Note: the PDK is modified. The flow below ran on ASAP7 with modified .lib files, in which the cells' delays, pin capacitances and power were randomly rescaled. The results are therefore not those of the original ASAP7. The other PDK files (.lef, .gds, wire RC) are unchanged.

## config.mk

```make
export PLATFORM = asap7
export DESIGN_NAME = id_ex_pipe_reg_flat
export DESIGN_NICKNAME = d
export VERILOG_FILES = /design/src/rtl/id_ex_pipe_reg_if.sv /design/src/rtl/id_ex_pipe_reg.sv /design/src/flat_wrapper.sv
export SDC_FILE = /design/constraint.sdc
export NUM_CORES = 1
export LEC_CHECK = 0
export ABC_AREA = 1
export BUFFER_PORTS_ARGS = -buffer_cell BUFx2_ASAP7_75t_R
export CORE_MARGIN = 0.5
export CORE_UTILIZATION = 26
export CORNER = WC
export CTS_BUF_LIST = BUFx8_ASAP7_75t_R
export DETAILED_ROUTE_END_ITERATION = 10
export GPL_TIMING_DRIVEN = 0
export PLACE_DENSITY = 0.55
export SETUP_SLACK_MARGIN = 20.0
export SLEW_MARGIN = 20
export SYNTH_ARGS = -nofsm -noshare
export SYNTH_HDL_FRONTEND = slang
export SYNTH_SLANG_ARGS = --single-unit
export WC_NLDM_LIB_FILES = /design/modified/asap7sc7p5t_AO_RVT_SS_nldm_211120.lib /design/modified/asap7sc7p5t_INVBUF_RVT_SS_nldm_220122.lib /design/modified/asap7sc7p5t_OA_RVT_SS_nldm_211120.lib /design/modified/asap7sc7p5t_SIMPLE_RVT_SS_nldm_211120.lib /design/modified/asap7sc7p5t_SEQ_RVT_SS_nldm_220123.lib
```

## constraint.sdc

```tcl
# times in ps, capacitances in fF
create_clock -name clk -period 161 [get_ports clk]
set_input_delay 8.05 -clock clk [delete_from_list [all_inputs] [get_ports clk]]
set_output_delay 8.05 -clock clk [all_outputs]
set_load 5 [all_outputs]
```

## src/rtl/id_ex_pipe_reg_if.sv

```systemverilog
// Decode->execute pipeline register bus: D-side inputs, hazard controls and E-side outputs.
interface id_ex_pipe_reg_if #(
  parameter int DW       = 32,
  parameter int AW       = 5,
  parameter int ALUSEL_W = 3
);
  logic                stallE;
  logic                flushE;

  logic                validD;
  logic                rfweD;
  logic                mtorfselD;
  logic                dmweD;
  logic                branchD;
  logic                aluinselD;
  logic                rfdselD;
  logic [ALUSEL_W-1:0] aluselD;
  logic [DW-1:0]       RFRD1D;
  logic [DW-1:0]       RFRD2D;
  logic [AW-1:0]       rtD;
  logic [AW-1:0]       rdD;
  logic [DW-1:0]       simmD;
  logic [DW-1:0]       pcoutD;

  logic                validE;
  logic                rfweE;
  logic                mtorfselE;
  logic                dmweE;
  logic                branchE;
  logic                aluinselE;
  logic                rfdselE;
  logic [ALUSEL_W-1:0] aluselE;
  logic [DW-1:0]       RFRD1E;
  logic [DW-1:0]       RFRD2E;
  logic [AW-1:0]       rtE;
  logic [AW-1:0]       rdE;
  logic [DW-1:0]       simmE;
  logic [DW-1:0]       pcoutE;

  modport master (
    output stallE, flushE,
    output validD, rfweD, mtorfselD, dmweD, branchD, aluinselD, rfdselD,
    output aluselD, RFRD1D, RFRD2D, rtD, rdD, simmD, pcoutD,
    input  validE, rfweE, mtorfselE, dmweE, branchE, aluinselE, rfdselE,
    input  aluselE, RFRD1E, RFRD2E, rtE, rdE, simmE, pcoutE
  );

  modport slave (
    input  stallE, flushE,
    input  validD, rfweD, mtorfselD, dmweD, branchD, aluinselD, rfdselD,
    input  aluselD, RFRD1D, RFRD2D, rtD, rdD, simmD, pcoutD,
    output validE, rfweE, mtorfselE, dmweE, branchE, aluinselE, rfdselE,
    output aluselE, RFRD1E, RFRD2E, rtE, rdE, simmE, pcoutE
  );
endinterface

```

## src/rtl/id_ex_pipe_reg.sv

```systemverilog
// Decode->execute pipeline register with valid bit, stall (hold) and flush (bubble).
// Optional stall/flush performance counters enabled by macro DTOE_PERF_CNT_EN.
module id_ex_pipe_reg #(
  parameter int DW       = 32,
  parameter int AW       = 5,
  parameter int ALUSEL_W = 3,
  parameter int CNT_W    = 16
) (
  input  logic             clk,
  input  logic             rst,
  id_ex_pipe_reg_if.slave  bus
`ifdef DTOE_PERF_CNT_EN
  ,
  output logic [CNT_W-1:0] stall_cnt,
  output logic [CNT_W-1:0] flush_cnt
`endif
);

  localparam int W = 7 + ALUSEL_W + 4 * DW + 2 * AW;

  if (CNT_W < 1 || DW < 1 || AW < 1 || ALUSEL_W < 1) begin : g_param_check
    $error("id_ex_pipe_reg: all width parameters must be >= 1");
  end

  logic [W-1:0] d_vec;
  logic [W-1:0] e_reg;

  // All fields travel as one flat word so load/hold/bubble apply uniformly.
  assign d_vec = {bus.validD, bus.rfweD, bus.mtorfselD, bus.dmweD, bus.branchD,
                  bus.aluinselD, bus.rfdselD, bus.aluselD, bus.RFRD1D, bus.RFRD2D,
                  bus.rtD, bus.rdD, bus.simmD, bus.pcoutD};

  assign {bus.validE, bus.rfweE, bus.mtorfselE, bus.dmweE, bus.branchE,
          bus.aluinselE, bus.rfdselE, bus.aluselE, bus.RFRD1E, bus.RFRD2E,
          bus.rtE, bus.rdE, bus.simmE, bus.pcoutE} = e_reg;

  always_ff @(posedge clk) begin
    if (rst) begin
      e_reg <= '0;
    end else if (bus.flushE) begin
      e_reg <= '0;
    end else if (!bus.stallE) begin
      e_reg <= d_vec;
    end
  end

`ifdef DTOE_PERF_CNT_EN
  logic [CNT_W-1:0] stall_cnt_reg;
  logic [CNT_W-1:0] flush_cnt_reg;

  // Counters saturate at all-ones and clear only on reset.
  always_ff @(posedge clk) begin
    if (rst) begin
      stall_cnt_reg <= '0;
      flush_cnt_reg <= '0;
    end else if (bus.flushE) begin
      if (flush_cnt_reg != '1) flush_cnt_reg <= flush_cnt_reg + 1'b1;
    end else if (bus.stallE) begin
      if (stall_cnt_reg != '1) stall_cnt_reg <= stall_cnt_reg + 1'b1;
    end
  end

  assign stall_cnt = stall_cnt_reg;
  assign flush_cnt = flush_cnt_reg;
`endif

endmodule

```

## src/flat_wrapper.sv

```systemverilog
// flat-port wrapper written by rule: the top's interface ports become plain ports
module id_ex_pipe_reg_flat 
#(
  parameter int DW       = 32,
  parameter int AW       = 5,
  parameter int ALUSEL_W = 3,
  parameter int CNT_W    = 16
)
  (clk, rst, bus_stallE, bus_flushE, bus_validD, bus_rfweD, bus_mtorfselD, bus_dmweD, bus_branchD, bus_aluinselD, bus_rfdselD, bus_aluselD, bus_RFRD1D, bus_RFRD2D, bus_rtD, bus_rdD, bus_simmD, bus_pcoutD, bus_validE, bus_rfweE, bus_mtorfselE, bus_dmweE, bus_branchE, bus_aluinselE, bus_rfdselE, bus_aluselE, bus_RFRD1E, bus_RFRD2E, bus_rtE, bus_rdE, bus_simmE, bus_pcoutE);
  id_ex_pipe_reg_if #(.DW(DW), .AW(AW), .ALUSEL_W(ALUSEL_W)) bus_i ();
  input  logic clk;
  input  logic rst;
  input wire logic [$bits(bus_i.stallE)-1:0] bus_stallE;
  input wire logic [$bits(bus_i.flushE)-1:0] bus_flushE;
  input wire logic [$bits(bus_i.validD)-1:0] bus_validD;
  input wire logic [$bits(bus_i.rfweD)-1:0] bus_rfweD;
  input wire logic [$bits(bus_i.mtorfselD)-1:0] bus_mtorfselD;
  input wire logic [$bits(bus_i.dmweD)-1:0] bus_dmweD;
  input wire logic [$bits(bus_i.branchD)-1:0] bus_branchD;
  input wire logic [$bits(bus_i.aluinselD)-1:0] bus_aluinselD;
  input wire logic [$bits(bus_i.rfdselD)-1:0] bus_rfdselD;
  input wire logic [$bits(bus_i.aluselD)-1:0] bus_aluselD;
  input wire logic [$bits(bus_i.RFRD1D)-1:0] bus_RFRD1D;
  input wire logic [$bits(bus_i.RFRD2D)-1:0] bus_RFRD2D;
  input wire logic [$bits(bus_i.rtD)-1:0] bus_rtD;
  input wire logic [$bits(bus_i.rdD)-1:0] bus_rdD;
  input wire logic [$bits(bus_i.simmD)-1:0] bus_simmD;
  input wire logic [$bits(bus_i.pcoutD)-1:0] bus_pcoutD;
  output wire logic [$bits(bus_i.validE)-1:0] bus_validE;
  output wire logic [$bits(bus_i.rfweE)-1:0] bus_rfweE;
  output wire logic [$bits(bus_i.mtorfselE)-1:0] bus_mtorfselE;
  output wire logic [$bits(bus_i.dmweE)-1:0] bus_dmweE;
  output wire logic [$bits(bus_i.branchE)-1:0] bus_branchE;
  output wire logic [$bits(bus_i.aluinselE)-1:0] bus_aluinselE;
  output wire logic [$bits(bus_i.rfdselE)-1:0] bus_rfdselE;
  output wire logic [$bits(bus_i.aluselE)-1:0] bus_aluselE;
  output wire logic [$bits(bus_i.RFRD1E)-1:0] bus_RFRD1E;
  output wire logic [$bits(bus_i.RFRD2E)-1:0] bus_RFRD2E;
  output wire logic [$bits(bus_i.rtE)-1:0] bus_rtE;
  output wire logic [$bits(bus_i.rdE)-1:0] bus_rdE;
  output wire logic [$bits(bus_i.simmE)-1:0] bus_simmE;
  output wire logic [$bits(bus_i.pcoutE)-1:0] bus_pcoutE;
  assign bus_i.stallE = bus_stallE;
  assign bus_i.flushE = bus_flushE;
  assign bus_i.validD = bus_validD;
  assign bus_i.rfweD = bus_rfweD;
  assign bus_i.mtorfselD = bus_mtorfselD;
  assign bus_i.dmweD = bus_dmweD;
  assign bus_i.branchD = bus_branchD;
  assign bus_i.aluinselD = bus_aluinselD;
  assign bus_i.rfdselD = bus_rfdselD;
  assign bus_i.aluselD = bus_aluselD;
  assign bus_i.RFRD1D = bus_RFRD1D;
  assign bus_i.RFRD2D = bus_RFRD2D;
  assign bus_i.rtD = bus_rtD;
  assign bus_i.rdD = bus_rdD;
  assign bus_i.simmD = bus_simmD;
  assign bus_i.pcoutD = bus_pcoutD;
  assign bus_validE = bus_i.validE;
  assign bus_rfweE = bus_i.rfweE;
  assign bus_mtorfselE = bus_i.mtorfselE;
  assign bus_dmweE = bus_i.dmweE;
  assign bus_branchE = bus_i.branchE;
  assign bus_aluinselE = bus_i.aluinselE;
  assign bus_rfdselE = bus_i.rfdselE;
  assign bus_aluselE = bus_i.aluselE;
  assign bus_RFRD1E = bus_i.RFRD1E;
  assign bus_RFRD2E = bus_i.RFRD2E;
  assign bus_rtE = bus_i.rtE;
  assign bus_rdE = bus_i.rdE;
  assign bus_simmE = bus_i.simmE;
  assign bus_pcoutE = bus_i.pcoutE;
  id_ex_pipe_reg #(.DW(DW), .AW(AW), .ALUSEL_W(ALUSEL_W), .CNT_W(CNT_W)) u_core (.clk(clk), .rst(rst), .bus(bus_i));
endmodule
```

## asap7_excerpts/config.mk

```make
# Some lines of asap7/config.mk
# The design's config.mk overrides what is set with ?=.
export DONT_USE_CELLS          = *x1p*_ASAP7* *xp*_ASAP7*
export DONT_USE_CELLS          += SDF* ICG*
export IO_PLACER_H             ?= M4
export IO_PLACER_V             ?= M5
export PLACE_DENSITY ?= 0.60
export MIN_ROUTING_LAYER       ?= M2
export MIN_CLK_ROUTING_LAYER   ?= M4
export MAX_ROUTING_LAYER       ?= M7
```

## asap7_excerpts/tech.lef

```lef
# Some lines of asap7/lef/asap7_tech_1x_201209.lef
LAYER M1
  TYPE ROUTING ;
  DIRECTION VERTICAL ;
  PITCH 0.036 ;
  WIDTH 0.018 ;
END M1
LAYER M2
  TYPE ROUTING ;
  DIRECTION HORIZONTAL ;
  WIDTH 0.018 ;
  PITCH 0.045 0.036 ;
END M2
LAYER M3
  TYPE ROUTING ;
  DIRECTION VERTICAL ;
  PITCH 0.036 ;
  WIDTH 0.018 ;
END M3
LAYER M4
  TYPE ROUTING ;
  DIRECTION HORIZONTAL ;
  PITCH 0.048 ;
  WIDTH 0.024 ;
END M4
LAYER M5
  TYPE ROUTING ;
  DIRECTION VERTICAL ;
  PITCH 0.048 ;
  WIDTH 0.024 ;
END M5
LAYER M6
  TYPE ROUTING ;
  DIRECTION HORIZONTAL ;
  PITCH 0.064 ;
  WIDTH 0.032 ;
END M6
LAYER M7
  TYPE ROUTING ;
  DIRECTION VERTICAL ;
  PITCH 0.064 ;
  WIDTH 0.032 ;
  TYPE ROUTING ;
  DIRECTION VERTICAL ;
END M7
# Some lines of asap7/lef/asap7sc7p5t_28_R_1x_220121a.lef
SITE asap7sc7p5t
  CLASS CORE ;
  SIZE 0.054 BY 0.270 ;
END asap7sc7p5t
```

## asap7_excerpts/setRC.tcl

```tcl
# Some lines of asap7/setRC.tcl
# kohm/um and fF/um, for estimates until the routed wires are extracted.
set_layer_rc -layer M2 -resistance 4.62311E-02 -capacitance 1.84542E-01
set_layer_rc -layer M3 -resistance 3.63251E-02 -capacitance 1.53955E-01
set_layer_rc -layer M4 -resistance 2.03083E-02 -capacitance 1.89434E-01
set_layer_rc -layer M5 -resistance 1.93005E-02 -capacitance 1.71593E-01
set_layer_rc -layer M6 -resistance 1.18619E-02 -capacitance 1.76146E-01
set_layer_rc -layer M7 -resistance 1.25311E-02 -capacitance 1.47030E-01
set_wire_rc -signal -resistance 3.23151E-02 -capacitance 1.73323E-01
set_wire_rc -clock -resistance 5.13971E-02 -capacitance 1.44549E-01
```

## asap7_excerpts/modified/cells.lib

```liberty
/* modified .lib (not the original values) */
/* An excerpt, not the whole library; the values are the modified ones that the flow read. It holds,
   for a selection of cell families, the type with the most total area after synthesis (run 1). Some
   cells of the worst setup path after synthesis (run 1) are included. Some of that path's arcs have
   their delay table, with only the index points near the path's slews and loads. The other tables
   are samples, cut to their first index points. Units and nominal conditions, the same in each
   file, are given once. Everything else is left out. */
/* /design/modified/asap7sc7p5t_INVBUF_RVT_SS_nldm_220122.lib (modified) */
library (asap7sc7p5t_INVBUF_RVT_SS_nldm_211120) {
  delay_model : table_lookup;
  capacitive_load_unit (1,ff);
  leakage_power_unit : "1pW";
  time_unit : "1ps";
  voltage_unit : "1V";
  nom_voltage : 0.63;
  lu_table_template (delay_template_7x7_x1) {
    variable_1 : input_net_transition;
    variable_2 : total_output_net_capacitance;
  }
  power_lut_template (power_template_7x7_x1) {
    variable_1 : input_transition_time;
    variable_2 : total_output_net_capacitance;
  }
  cell (BUFx12f_ASAP7_75t_R) {
    area : 0.26244;
    leakage_power () {
      value : 11089.1;
    }
    pin (Y) {
      direction : output;
      function : "A";
      timing () {
        related_pin : "A";
        timing_sense : positive_unate;
        timing_type : combinational;
        cell_rise (delay_template_7x7_x1) {
          index_1 ("5, 10");
          index_2 ("5.76, 11.52, 23.04");
          values ( \
            "12.1325, 14.4163, 18.4419", \
            "13.2361, 15.5206, 19.5437" \
          );
        }
        cell_fall (delay_template_7x7_x1) {
          index_1 ("5, 10, 20");
          index_2 ("5.76, 11.52, 23.04");
          values ( \
            "13.7412, 15.7661, 19.1208", \
            "14.7892, 16.802, 20.2051", \
            "16.8544, 18.8733, 22.2393" \
          );
        }
      }
    }
    pin (A) {
      direction : input;
      capacitance : 2.26282;
    }
  }
  cell (INVx1_ASAP7_75t_R) {
    area : 0.04374;
    leakage_power () {
      value : 396.008;
    }
    pin (Y) {
      direction : output;
      function : "!A";
      internal_power () {
        related_pin : "A";
        rise_power (power_template_7x7_x1) {
          index_1 ("5, 10, 20");
          index_2 ("0.72, 1.44, 2.88");
          values ( \
            "0.0795791, 0.0808076, 0.0816809", \
            "0.0773042, 0.0790553, 0.0800847", \
            "0.0746976, 0.0759082, 0.0771983" \
          );
        }
      }
    }
    pin (A) {
      direction : input;
      capacitance : 0.763971;
    }
  }
  cell (INVx3_ASAP7_75t_R) {
    area : 0.0729;
    pin (Y) {
      direction : output;
      function : "!A";
      timing () {
        related_pin : "A";
        timing_sense : negative_unate;
        timing_type : combinational;
        cell_rise (delay_template_7x7_x1) {
          index_1 ("5, 10, 20");
          index_2 ("1.44, 2.88, 5.76");
          values ( \
            "6.39805, 8.98703, 14.0029", \
            "7.79909, 10.3646, 15.4587", \
            "10.2486, 13.364, 18.3478" \
          );
        }
      }
    }
    pin (A) {
      direction : input;
      capacitance : 2.16766;
    }
  }
  cell (INVx8_ASAP7_75t_R) {
    area : 0.1458;
    pin (Y) {
      direction : output;
      function : "!A";
      timing () {
        related_pin : "A";
        timing_sense : negative_unate;
        timing_type : combinational;
        cell_fall (delay_template_7x7_x1) {
          index_1 ("10, 20");
          index_2 ("5.76, 11.52, 23.04");
          values ( \
            "7.92852, 10.813, 16.5786", \
            "10.5131, 13.8549, 19.6168" \
          );
        }
      }
    }
    pin (A) {
      direction : input;
      capacitance : 5.64153;
    }
  }
}
/* /design/modified/asap7sc7p5t_SIMPLE_RVT_SS_nldm_211120.lib (modified) */
library (asap7sc7p5t_SIMPLE_RVT_SS_nldm_211120) {
  lu_table_template (delay_template_7x7_x1) {
    variable_1 : input_net_transition;
    variable_2 : total_output_net_capacitance;
  }
  power_lut_template (power_template_7x7_x1) {
    variable_1 : input_transition_time;
    variable_2 : total_output_net_capacitance;
  }
  cell (NAND2x1_ASAP7_75t_R) {
    area : 0.08748;
    leakage_power () {
      value : 938.308;
    }
    pin (Y) {
      direction : output;
      function : "(!A) + (!B)";
      timing () {
        related_pin : "A";
        timing_sense : negative_unate;
        timing_type : combinational;
        cell_rise (delay_template_7x7_x1) {
          index_1 ("5, 10");
          index_2 ("1.44, 2.88");
          values ( \
            "10.7368, 15.7976", \
            "11.6544, 16.7363" \
          );
        }
      }
      internal_power () {
        related_pin : "B";
        rise_power (power_template_7x7_x1) {
          index_1 ("5, 10, 20");
          index_2 ("0.72, 1.44, 2.88");
          values ( \
            "0.156382, 0.161274, 0.164832", \
            "0.14996, 0.156084, 0.160326", \
            "0.144972, 0.148276, 0.15446" \
          );
        }
      }
    }
    pin (A) {
      direction : input;
      capacitance : 0.961895;
    }
    pin (B) {
      direction : input;
      capacitance : 0.961422;
    }
  }
  cell (NOR2x2_ASAP7_75t_R) {
    area : 0.1458;
    leakage_power () {
      value : 3029.67;
    }
    pin (Y) {
      direction : output;
      function : "(!A * !B)";
      timing () {
        related_pin : "A";
        timing_sense : negative_unate;
        timing_type : combinational;
        cell_rise (delay_template_7x7_x1) {
          index_1 ("5, 10, 20");
          index_2 ("1.44, 2.88");
          values ( \
            "10.2212, 13.6792", \
            "11.4095, 14.8915", \
            "13.4618, 16.9662" \
          );
        }
      }
    }
    pin (A) {
      direction : input;
      capacitance : 2.47988;
    }
    pin (B) {
      direction : input;
      capacitance : 2.64029;
    }
  }
}
/* /design/modified/asap7sc7p5t_SEQ_RVT_SS_nldm_220123.lib (modified) */
library (asap7sc7p5t_SEQ_RVT_SS_nldm_220123) {
  lu_table_template (delay_template_7x7) {
    variable_1 : input_net_transition;
    variable_2 : total_output_net_capacitance;
  }
  power_lut_template (passive_power_template_7x1) {
    variable_1 : input_transition_time;
  }
  cell (DFFHQNx1_ASAP7_75t_R) {
    area : 0.2916;
    leakage_power () {
      value : 3116.76;
    }
    pin (QN) {
      direction : output;
      function : "IQN";
      timing () {
        related_pin : "CLK";
        timing_sense : non_unate;
        timing_type : rising_edge;
        cell_rise (delay_template_7x7) {
          index_1 ("5, 10");
          index_2 ("0.72, 1.44");
          values ( \
            "52.3591, 58.1664", \
            "53.7324, 59.5357" \
          );
        }
      }
    }
    pin (CLK) {
      direction : input;
      capacitance : 0.647625;
      internal_power () {
        when : "(!D * !QN)";
        fall_power (passive_power_template_7x1) {
          index_1 ("5, 10");
          values ( \
            "0.293346, 0.291979" \
          );
        }
      }
    }
    pin (D) {
      direction : input;
      capacitance : 0.760853;
    }
    ff (IQN,IQNN) {
      clocked_on : "CLK";
      next_state : "!D";
    }
  }
}
```

# results with the modified .lib
After elaboration in Yosys (flattened, before gate mapping). Index checks and enable logic that the tools add are counted.

Reduce and logical (&&, ||, !) cells: 1.

Operator list (number): OR reduction 2 bit (1).

Logic and storage cells: 2. Input bits: 152. Output and inout bits: 148. Register bits after elaboration: 148.

Depth between registers and ports, before layout. Gate-level depths: netlist (run 1).

Depth in word-level cells: 1. Mapped depth: 7. Depth with buffers taken out: 4.

Least setup slack after synthesis (run 1). OpenSTA, ideal clock, no wires.

Path type: in2reg. Start point: input port bus_stallE. End point: register u_core.e_reg[26]. Setup slack: 42.6 ps. Cell stages on the path: 7. Data required time: 140.8 ps. Buffers on the path: 3. Arrival: 98.2 ps. Setup time: 20.2 ps. Cells stage by stage: BUFx12f > INVx8 > BUFx12f > BUFx12f > NAND2x1 > NAND3x2 > INVx3.

RTL lines: start: declaration (line flat_wrapper.sv:13) `input wire logic [$bits(bus_i.stallE)-1:0] bus_stallE;`; end signal: assignment (line id_ex_pipe_reg.sv:43) `e_reg <= d_vec;`; end: declaration (line id_ex_pipe_reg.sv:26) `logic [W-1:0] e_reg;`.

Final worst setup path (run 1).
Start point: register u_core.e_reg[147]. End point: output port bus_validE.

RTL lines: end: declaration (line flat_wrapper.sv:29) `output wire logic [$bits(bus_i.validE)-1:0] bus_validE;`.

No word-level cell between the ends.

The excerpt's cells in the synthesized netlist (run 1).
Cells by type: DFFHQNx1 (number 148, area 43.157 um2); NAND2x1 (number 296, area 25.894 um2); INVx1 (number 315, area 13.778 um2); BUFx12f (number 13, area 3.412 um2); INVx3 (number 31, area 2.260 um2); INVx8 (number 1, area 0.146 um2); NOR2x2 (number 1, area 0.146 um2); types not in the excerpt (9) (number 282, area 37.660 um2); all cells (number 1087, area 126.452 um2).

Slew, load and delay along the worst setup path after synthesis (run 1). OpenSTA, ideal clock, no wires.

Path type: in2reg. Input arrival: 8.0 ps.

Arcs: BUFx12f (arc A->Y, transitions rise->rise, input slew 0.0 ps, load 9.11 fF, arc delay 12.4 ps, arrival at the output 20.4 ps); INVx8 (arc A->Y, transitions rise->fall, input slew 10.5 ps, load 5.75 fF, arc delay 8.0 ps, arrival at the output 28.5 ps); BUFx12f (arc A->Y, transitions fall->fall, input slew 8.3 ps, load 22.62 fF, arc delay 19.7 ps, arrival at the output 48.2 ps); BUFx12f (arc A->Y, transitions fall->fall, input slew 16.1 ps, load 9.28 fF, arc delay 17.3 ps, arrival at the output 65.4 ps); NAND2x1 (arc A->Y, transitions fall->rise, input slew 9.2 ps, load 2.51 fF, arc delay 15.3 ps, arrival at the output 80.7 ps); NAND3x2 (arc B->Y, transitions rise->fall, input slew 24.8 ps, load 2.16 fF, arc delay 10.2 ps, arrival at the output 90.9 ps); INVx3 (arc A->Y, transitions fall->rise, input slew 13.0 ps, load 0.76 fF, arc delay 7.2 ps, arrival at the output 98.2 ps).

Arrival: 98.2 ps. Data required time: 140.8 ps. Setup slack: 42.6 ps.

# results with the modified .lib
==> results of run 1 <==
[area by class of cell]
type | count | area share, %
Timing Repair Buffer | 770 | 30.1
Multi-Input combinational cell | 445 | 27.9
Sequential cell | 148 | 22.3
Inverter | 445 | 11.3
Buffer | 49 | 3.90
Tap cell | 162 | 2.44
Clock buffer | 17 | 1.54
Clock inverter | 14 | 0.542
[power groups by stage]
| stage | registers (mW) | clock network, mW | logic, mW |
|---|---|---|---|
| floorplan | 0.629 | 0 | 0.361 |
| global placement | 0.631 | 0 | 0.461 |
| detailed placement | 0.632 | 0 | 0.461 |
| CTS | 0.613 | 0.668 | 0.572 |
| global route | 0.614 | 0.701 | 0.611 |
| finish | 0.612 | 0.643 | 0.579 |
[tightest hold or removal path, stage by stage]
cell and delay [ps]:
BUFx2 13, BUFx2 17, INVx1 9, NAND2x1 8, NAND3x1 12, INVx2 7
[through the flow]
step	TNS [ps]	hold slack (ps)	area, µm²	utilization [%]
final	-306	3.20	194	40.3
after global routing	-1796	1.10	194	40.3
after CTS	-914	1.47	190	39.6
after detailed placement	0	42.5	153	31.8
after global placement	0	42.5	153	31.8
after floorplan	0	25.6	126	-
[kinds of logic (layout without fill, tap and decap cells)]
family | Yosys count | count (layout) | synth area share (%)
buffers and inverters | 494 | 1295 | 23.3
flip-flops | 148 | 148 | 34.1
AND/OR/NAND/NOR | 445 | 445 | 42.6
[synth_stat cells, drive strengths merged]
cell / number
BUF: 49
INV: 445
DFFHQN: 148
NOR2: 1
NAND2: 296
NAND3: 148
[layer usage]
| layer | vias up | track usage [%] |
|---|---|---|
| M1 | 4475 | - |
| M4 | 156 | 4.35 |
| M3 | 459 | 13.9 |
| M5 | 2 | 2.26 |
| M6 | 0 | 0 |
| M7 | - | 0 |
| M2 | 5123 | 14.9 |
[timing repair]
action                                  in CTS  in global routing
endpoints found under the setup margin     148                149
setup buffers                              116                 45
gates resized for setup                    148                  5
hold endpoints to repair                   148                  0
hold buffers                               311                  0
[final timing paths]
path | from | to | slack (ps) | depth (start not counted)
min reg2reg | u_core.e_reg[119] | u_core.e_reg[119] | 73 | 3
min | bus_RFRD2D[31] | u_core.e_reg[105] | 3 | 6
max reg2reg | u_core.e_reg[144] | u_core.e_reg[144] | 16 | 5
max | u_core.e_reg[147] | bus_validE | -9 | 2
==> metrics.md, run 1 <==
| Metric | Value |
|---|---|
| P_sw | `0.816 mW` |
| Root Buffer | `BUFx8` |
| Filler cells | `2306` |
| Synth unique cells | `16` |
| Total power | `1.83 mW` |
| CP bufs+invs | `2` |
| DR pass1 iterations | `3` |
| CTS tree | `done` |
| Routed length on M4 | `306 µm` |
| CP max-delay cell | `DFFHQNx1` |
| #FFs+latches synth | `148` |
| Starting DRT DRC Count | `136` |
| DP Worst Slack | `2.83 ps` |
| Cell count after placement | `1547` |
| PwrDens | `9470 nW/µm²` |
| Clock power frac | `35.1%` |
| Detail Placement HPWL | `2.03 mm` |
| Die height | `23.1 µm` |
| RSZ-0062 raised after global routing | `yes` |
| Post-route ant nets | `0` |
| Final min period | `170 ps` |
| Commonest cells after routing, fill and taps aside | `BUFx2, INVx1, NAND2x1` |
| Via count of the routed design | `10200` |
| Clock Latency Late Sink | `54 ps` |
| Crit path kind | `flip-flop to output port` |
| Max Root-Sink Buffers | `2` |
| Static Leak | `2160 nW` |
| Avg Inst Size Synth | `0.116 µm²` |
| Multi-input logic area | `54.1 µm²` |
| CP cell instances | `INVx1, BUFx3` |
| Max Transition Viols Final | `0` |
| First-pass GRT wire length | `4.87 mm` |
| Biggest area consumer among synthesized cells | `DFFHQNx1` |
| Area Growth Syn to Fin | `53.2%` |
| Post-route insts no fill | `2050` |
| I/O Pins | `300` |
| Critical path's top delay family | `flip-flops` |
| Yosys top cell area share | `34.1%` |
| Seq/Total Area, Yosys | `34.1%` |
| Diode count | `0` |
| Worst EP required | `153 ps` |
| Critical Path Max Stage Delay | `66 ps` |
| GRT Util Overall | `7.19%` |
| VDD IR max | `0.00746 V` |
| Internal Power | `1.02 mW` |
| Flop pwr share | `33.4%` |
| Endpoints failing hold | `0` |
| Final period utilization | `105%` |
| Core Footprint | `481 µm²` |
| Commonest non-fill, non-tap cell in the layout | `BUFx2` |
| Failing checks | `setup timing` |
| # nets final | `2028` |
| CP arrival | `161 ps` |
| Outcome | `complete, but fails checks` |
| Die area | `531 µm²` |
| Port Buffers | `298` |
| Gp weighted congestion | `0.535` |
| Critical path fanouts, max | `2` |
| Worst Setup End Kind | `output port` |
| Peak Freq | `5900 MHz` |
| DIE WIDTH | `23.1 µm` |
| Largest net degree at the start of global routing | `17` |
| Vias in the first global route | `10700` |
| Clk slew on worst S/H paths | `19 ps` |
| CTS buffer count | `17` |
| Post-Syn Area | `126 µm²` |
| Overflow after GRT | `0` |
| Post-synthesis cell count | `1087` |
| Max reg flops | `148` |
| Slew headroom | `78.3%` |
| M3 Routed Length | `1.39 mm` |
| DRC Markers | `0` |
| DR WL/cell | `1.46 µm` |
| M2 Routed Length | `1.18 mm` |
| Via density per instance | `4.98` |
| Slew @ Worst Pin | `69.5 ps` |
| Syn nets | `1239` |
| CP Launch Type | `flip-flop` |
| FF/Latch Area | `43.2 µm²` |
| Max-cap check violation count | `0` |
| Combinational share of power | `31.6%` |
| Hold WC Path Type | `input port to flip-flop` |
| CTS Sinks | `148` |
| Fraction of layout cells with a size suffix above 1 | `53.7%` |
| Final setup margin | `-8.51 ps` |
| Wirelength, routed | `2.99 mm` |
| Largest cells by area after synthesis | `DFFHQNx1, NAND2x1, NAND3x1` |
| Initial Util | `26.3%` |
| Switching share of power | `44.5%` |
| Cell row count | `81` |
| Worst clock skew | `0 ps` |
| YS warnings | `1` |
| H-tree Lvls | `4` |
| Endpoints failing setup | `115` |
(Power assumes the default switching activity.)
==> run 2, diff against run 1 <==
SKIP_LAST_GASP = 1   (was default)
# results with the modified .lib
==> metrics.md, run 2 (synthesis results as in run 1) <==
| Metric | Value |
|---|---|
| H-tree Lvls | `4 (unchanged)` |
| Root Buffer | `BUFx8 (unchanged)` |
| Die height | `23.1 µm (unchanged)` |
| I/O Pins | `300 (unchanged)` |
| Max Transition Viols Final | `0 (unchanged)` |
| GRT Util Overall | `7.19% (unchanged)` |
| Flop pwr share | `33.4% (about the same)` |
| Port Buffers | `298 (unchanged)` |
| Diode count | `0 (unchanged)` |
| Endpoints failing setup | `115 (unchanged)` |
| WHS Path Cells | `6 (unchanged)` |
| Detail Placement HPWL | `2.03 mm (unchanged)` |
| Endpoints failing hold | `0 (unchanged)` |
| Failing checks | `setup timing (unchanged)` |
| RSZ-0062 raised after global routing | `yes (unchanged)` |
| Gp weighted congestion | `0.535 (unchanged)` |
| Slew headroom | `78.3% (about the same)` |
| Peak Freq | `5910 MHz (was 5900 MHz)` |
| Static Leak | `2150 nW (was 2160 nW)` |
| Combinational share of power | `31.5% (was 31.6%)` |
| Final period utilization | `105% (about the same)` |
| CTS tree | `done (unchanged)` |
| Crit path kind | `flip-flop to output port (unchanged)` |
| Max reg flops | `148 (unchanged)` |
| Post-route insts no fill | `2050 (unchanged)` |
| Area Growth Syn to Fin | `53.0% (was 53.2%)` |
| Hold Slack | `3.48 ps (was 3.20 ps)` |
| Worst EP required | `153 ps (about the same)` |
| Clock power frac | `35.1% (about the same)` |
| Final min period | `169 ps (was 170 ps)` |
| Overflow after GRT | `0 (unchanged)` |
| DRC Markers | `0 (unchanged)` |
| Starting DRT DRC Count | `131 (was 136)` |
| Cell count after placement | `1547 (unchanged)` |
| Max Root-Sink Buffers | `2 (unchanged)` |
| FF/Latch Area | `43.2 µm² (unchanged)` |
| Initial Util | `26.3% (unchanged)` |
| Vias in the first global route | `10700 (unchanged)` |
| Setup TNS | `-302 ps (was -306 ps)` |
| Largest net degree at the start of global routing | `17 (unchanged)` |
| Total power | `1.83 mW (about the same)` |
| Via density per instance | `4.98 (about the same)` |
| Wirelength, routed | `2.99 mm (unchanged)` |
| Fraction of layout cells with a size suffix above 1 | `53.5% (was 53.7%)` |
| DR pass1 iterations | `3 (unchanged)` |
| # nets final | `2028 (unchanged)` |
| Cell row count | `81 (unchanged)` |
| Filler cells | `2308 (was 2306)` |
| CP Launch Type | `flip-flop (unchanged)` |
| Commonest non-fill, non-tap cell in the layout | `BUFx2 (unchanged)` |
| CTS Sinks | `148 (unchanged)` |
| Reg2reg path depth | `5 (unchanged)` |
| Flop2flop setup slack | `16 ps (about the same)` |
| Core Footprint | `481 µm² (unchanged)` |
| Switching share of power | `44.5% (about the same)` |
| PwrDens | `9470 nW/µm² (about the same)` |
| Commonest cells after routing, fill and taps aside | `BUFx2, INVx1, NAND2x1 (unchanged)` |
| Critical path fanouts, max | `2 (unchanged)` |
| Internal Power | `1.02 mW (about the same)` |
| Hold WC Path Type | `input port to flip-flop (unchanged)` |
| Slew @ Worst Pin | `69.5 ps (about the same)` |
| DP Worst Slack | `2.83 ps (unchanged)` |
| VDD IR max | `0.00746 V (about the same)` |
| Max-cap check violation count | `0 (unchanged)` |
| Clock Latency Late Sink | `54 ps (about the same)` |
| Final setup margin | `-8.32 ps (was -8.51 ps)` |
| DR WL/cell | `1.46 µm (unchanged)` |
| Via count of the routed design | `10200 (about the same)` |
| Die area | `531 µm² (unchanged)` |
| Clk slew on worst S/H paths | `17 ps (was 19 ps)` |
| First-pass GRT wire length | `4.87 mm (unchanged)` |
| Post-route ant nets | `0 (unchanged)` |
| Outcome | `complete, but fails checks (unchanged)` |
| Multi-input logic area | `53.8 µm² (was 54.1 µm²)` |
| CP arrival | `161 ps (about the same)` |
| DIE WIDTH | `23.1 µm (unchanged)` |
| Worst Setup End Kind | `output port (unchanged)` |
| P_sw | `0.815 mW (was 0.816 mW)` |
| CTS buffer count | `17 (unchanged)` |
| Worst clock skew | `0 ps (unchanged)` |
==> run 2: cell count changes in the layout (fill, tap and decap cells not counted) <==
cell	previous run	this run
NAND2x1	292	296
NAND2x2	4	0
==> run 2: layer usage <==
metal  part of all wire [%]  wire length, µm  GRT usage (%)  vias to the layer above
M1                        -                -              -                     4475
M2                       40             1180           14.9                     5110
M3                       47             1390           13.9                      461
M4                       10              304           4.35                      156
M5                      3.5              106           2.26                        2
M6                        0                0              0                        0
M7                        0                0              0                        -
==> run 2: path summary, 6_finish.rpt <==
check | from | to
worst max-delay path | u_core.e_reg[4] | bus_pcoutE[4]
worst min-delay path | bus_RFRD2D[31] | u_core.e_reg[105]
worst max register to register | u_core.e_reg[144] | u_core.e_reg[144]
worst min register to register | u_core.e_reg[119] | u_core.e_reg[119]
==> run 2: power by group through the flow <==
stage	registers, mW	clock network [mW]	logic, mW
floorplan	0.629	0	0.361
global placement	0.631	0	0.461
detailed placement	0.632	0	0.461
CTS	0.613	0.668	0.572
global route	0.614	0.701	0.610
finish	0.612	0.643	0.578
==> run 2: worst max-delay path: stages, from the launching register on <==
cell and delay (ps):
DFFHQNx1 64, INVx1 20, BUFx3 21
==> run 2: final cells by class <==
cell class | count | area share, %
Tap cell | 162 | 2.44
Buffer | 49 | 3.90
Multi-Input combinational cell | 445 | 27.8
Clock inverter | 14 | 0.542
Timing Repair Buffer | 770 | 30.1
Sequential cell | 148 | 22.3
Inverter | 445 | 11.3
Clock buffer | 17 | 1.54
==> run 2: what timing repair did <==
action	in CTS	in global routing
gates resized for setup	148	1
setup buffers	116	45
endpoints found under the setup margin	148	149
endpoints found under the hold margin	148	0
hold buffers	311	0
==> run 2: through the flow <==
stage / cell area (µm²) / util, %
3_3_place_gp: 153 / 31.8
6_report: 194 / 40.3
2_1_floorplan: 126 / -
3_5_place_dp: 153 / 31.8
5_1_grt: 194 / 40.3
4_1_cts: 190 / 39.6
==> run 3, diff against run 2 <==
==> constraint.sdc (replaced) <==
# times in ps, capacitances in fF
create_clock -name clk -period 161 [get_ports clk]
set_input_delay 16.1 -clock clk [delete_from_list [all_inputs] [get_ports clk]]
set_output_delay 16.1 -clock clk [all_outputs]
set_load 5 [all_outputs]
# results with the modified .lib
==> metrics.md, run 3 (synthesis results as in run 1) <==
| Metric | Value |
|---|---|
| CP max-delay cell | `DFFHQNx1 (unchanged)` |
| Slew headroom | `78.4% (was 78.3%)` |
| Grt M2 use | `14.6% (was 14.9%)` |
| Die area | `531 µm² (unchanged)` |
| Clock Latency Late Sink | `55 ps (was 54 ps)` |
| Wirelength, routed | `2.85 mm (was 2.99 mm)` |
| Gp weighted congestion | `0.535 (unchanged)` |
| CTS buffer count | `17 (unchanged)` |
| Filler cells | `2353 (was 2308)` |
| Switching share of power | `44.6% (was 44.5%)` |
| DIE WIDTH | `23.1 µm (unchanged)` |
| Failing checks | `setup timing (unchanged)` |
| Flop pwr share | `34.1% (was 33.4%)` |
| Core Footprint | `481 µm² (unchanged)` |
| Via count of the routed design | `9385 (was 10200)` |
| CTS Sinks | `148 (unchanged)` |
| Starting DRT DRC Count | `124 (was 131)` |
| P_sw | `0.800 mW (was 0.815 mW)` |
| Multi-input logic area | `53.8 µm² (unchanged)` |
| Final period utilization | `110% (was 105%)` |
| Worst clock skew | `0 ps (unchanged)` |
| Final Core Density | `37.8% (was 40.3%)` |
| H-tree Lvls | `4 (unchanged)` |
| Diode count | `0 (unchanged)` |
| Largest net degree at the start of global routing | `17 (unchanged)` |
| # nets final | `1869 (was 2028)` |
| Commonest non-fill, non-tap cell in the layout | `BUFx2 (unchanged)` |
| Port Buffers | `298 (unchanged)` |
| Endpoints failing setup | `148 (was 115)` |
| Outcome | `complete, but fails checks (unchanged)` |
| DR WL/cell | `1.51 µm (was 1.46 µm)` |
| Crit path kind | `flip-flop to output port (unchanged)` |
| Combinational share of power | `30.1% (was 31.5%)` |
| Max Root-Sink Buffers | `2 (unchanged)` |
| Static Leak | `2000 nW (was 2150 nW)` |
| Initial Util | `26.3% (unchanged)` |
| Post-route ant nets | `0 (unchanged)` |
| Area Growth Syn to Fin | `43.8% (was 53.0%)` |
| Critical path fanouts, max | `2 (unchanged)` |
| Peak Freq | `5630 MHz (was 5910 MHz)` |
| CP cell instances | `INVx1, BUFx3 (unchanged)` |
| FF/Latch Area | `43.2 µm² (unchanged)` |
| Hold WC Path Type | `input port to flip-flop (unchanged)` |
| I/O Pins | `300 (unchanged)` |
| First-pass GRT wire length | `4.57 mm (was 4.87 mm)` |
| Worst EP required | `145 ps (was 153 ps)` |
| Grt peak-use layer | `M2 (unchanged)` |
| Via density per instance | `4.96 (was 4.98)` |
| Post-route insts no fill | `1891 (was 2050)` |
| Total power | `1.79 mW (was 1.83 mW)` |
| Vias in the first global route | `9829 (was 10700)` |
| Max-cap check violation count | `0 (unchanged)` |
| Detail Placement HPWL | `2.03 mm (unchanged)` |
| Clock power frac | `35.8% (was 35.1%)` |
| Endpoints failing hold | `0 (unchanged)` |
| DP Worst Slack | `-5.22 ps (was 2.83 ps)` |
| Final setup margin | `-16.7 ps (was -8.32 ps)` |
| CTS tree | `done (unchanged)` |
| CP Launch Type | `flip-flop (unchanged)` |
| Final min period | `178 ps (was 169 ps)` |
| GRT Util Overall | `6.83% (was 7.19%)` |
| PwrDens | `9860 nW/µm² (was 9470 nW/µm²)` |
| VDD IR max | `0.00690 V (was 0.00746 V)` |
| Routing usage on M4 | `4.24% (was 4.35%)` |
| M3 Usage GRT | `12.7% (was 13.9%)` |
| Cell row count | `81 (unchanged)` |
| Fraction of layout cells with a size suffix above 1 | `49.2% (was 53.5%)` |
| Slew @ Worst Pin | `69.2 ps (was 69.5 ps)` |
| Overflow after GRT | `0 (unchanged)` |
| Die height | `23.1 µm (unchanged)` |
| Worst Setup End Kind | `output port (unchanged)` |
| Critical Path Max Stage Delay | `65 ps (was 64 ps)` |
| Internal Power | `0.991 mW (was 1.02 mW)` |
| Commonest cells after routing, fill and taps aside | `BUFx2, INVx1, NAND2x1 (unchanged)` |
| Cell count after placement | `1547 (unchanged)` |
| Max reg flops | `148 (unchanged)` |
| DRC Markers | `0 (unchanged)` |
| Max Transition Viols Final | `0 (unchanged)` |
| DR pass1 iterations | `6 (was 3)` |
| Root Buffer | `BUFx8 (unchanged)` |
| RSZ-0062 raised after global routing | `yes (unchanged)` |
| CP arrival | `162 ps (was 161 ps)` |
| Clk slew on worst S/H paths | `18 ps (was 17 ps)` |
==> run 3: path summary, 6_finish.rpt <==
path / start / endpoint / slack [ps] / cells after the start
setup / recovery: u_core.e_reg[4] / bus_pcoutE[4] / -17 / 2
hold / removal: bus_RFRD1D[16] / u_core.e_reg[122] / 4 / 6
setup reg to reg: u_core.e_reg[2] / u_core.e_reg[2] / 20 / 5
hold reg to reg: u_core.e_reg[119] / u_core.e_reg[119] / 73 / 3
==> run 3: repair_timing <==
action                                  CTS  global route
gates resized for setup                 148             0
setup buffers                           116            40
endpoints found under the setup margin  148           148
hold buffers                            152             5
hold endpoints to repair                148             5
==> run 3: final cells by class <==
cell class                      instances  share of cell area (%)
Timing Repair Buffer                  611                    25.7
Tap cell                              162                    2.60
Multi-Input combinational cell        445                    29.6
Sequential cell                       148                    23.7
Inverter                              445                    12.0
Clock buffer                           17                    1.64
Clock inverter                         14                   0.577
Buffer                                 49                    4.15
==> run 3: per-layer routing <==
metal | wire length [µm] | vias to the layer above
M2 | 1150 | 4624
M4 | 307 | 156
M1 | - | 4156
M5 | 107 | 2
M6 | 0 | 0
M7 | 0 | -
M3 | 1290 | 447
==> run 3: per-stage QoR <==
| stage | hold WS [ps] | setup TNS, ps | area, µm² |
|---|---|---|---|
| 2_1_floorplan | 33.7 | 0 | 126 |
| 3_3_place_gp | 50.5 | -68.8 | 153 |
| 3_5_place_dp | 50.6 | -86.4 | 153 |
| 4_1_cts | 0.178 | -2105 | 179 |
| 5_1_grt | 0.0262 | -2972 | 182 |
| 6_report | 3.94 | -1409 | 182 |
==> run 3: power groups by stage <==
stage                     clock network [mW]  logic (mW)  registers (mW)
after floorplan                            0       0.361           0.629
after global placement                     0       0.461           0.631
after detailed placement                   0       0.461           0.632
after CTS                              0.668       0.536           0.613
after global routing                   0.700       0.570           0.614
final                                  0.642       0.539           0.612
==> run 3: critical path: cells and delay by family, from the launching register on <==
kind | cells | cell delay, ps
buffers and inverters | 2 | 41
DFF | 1 | 65
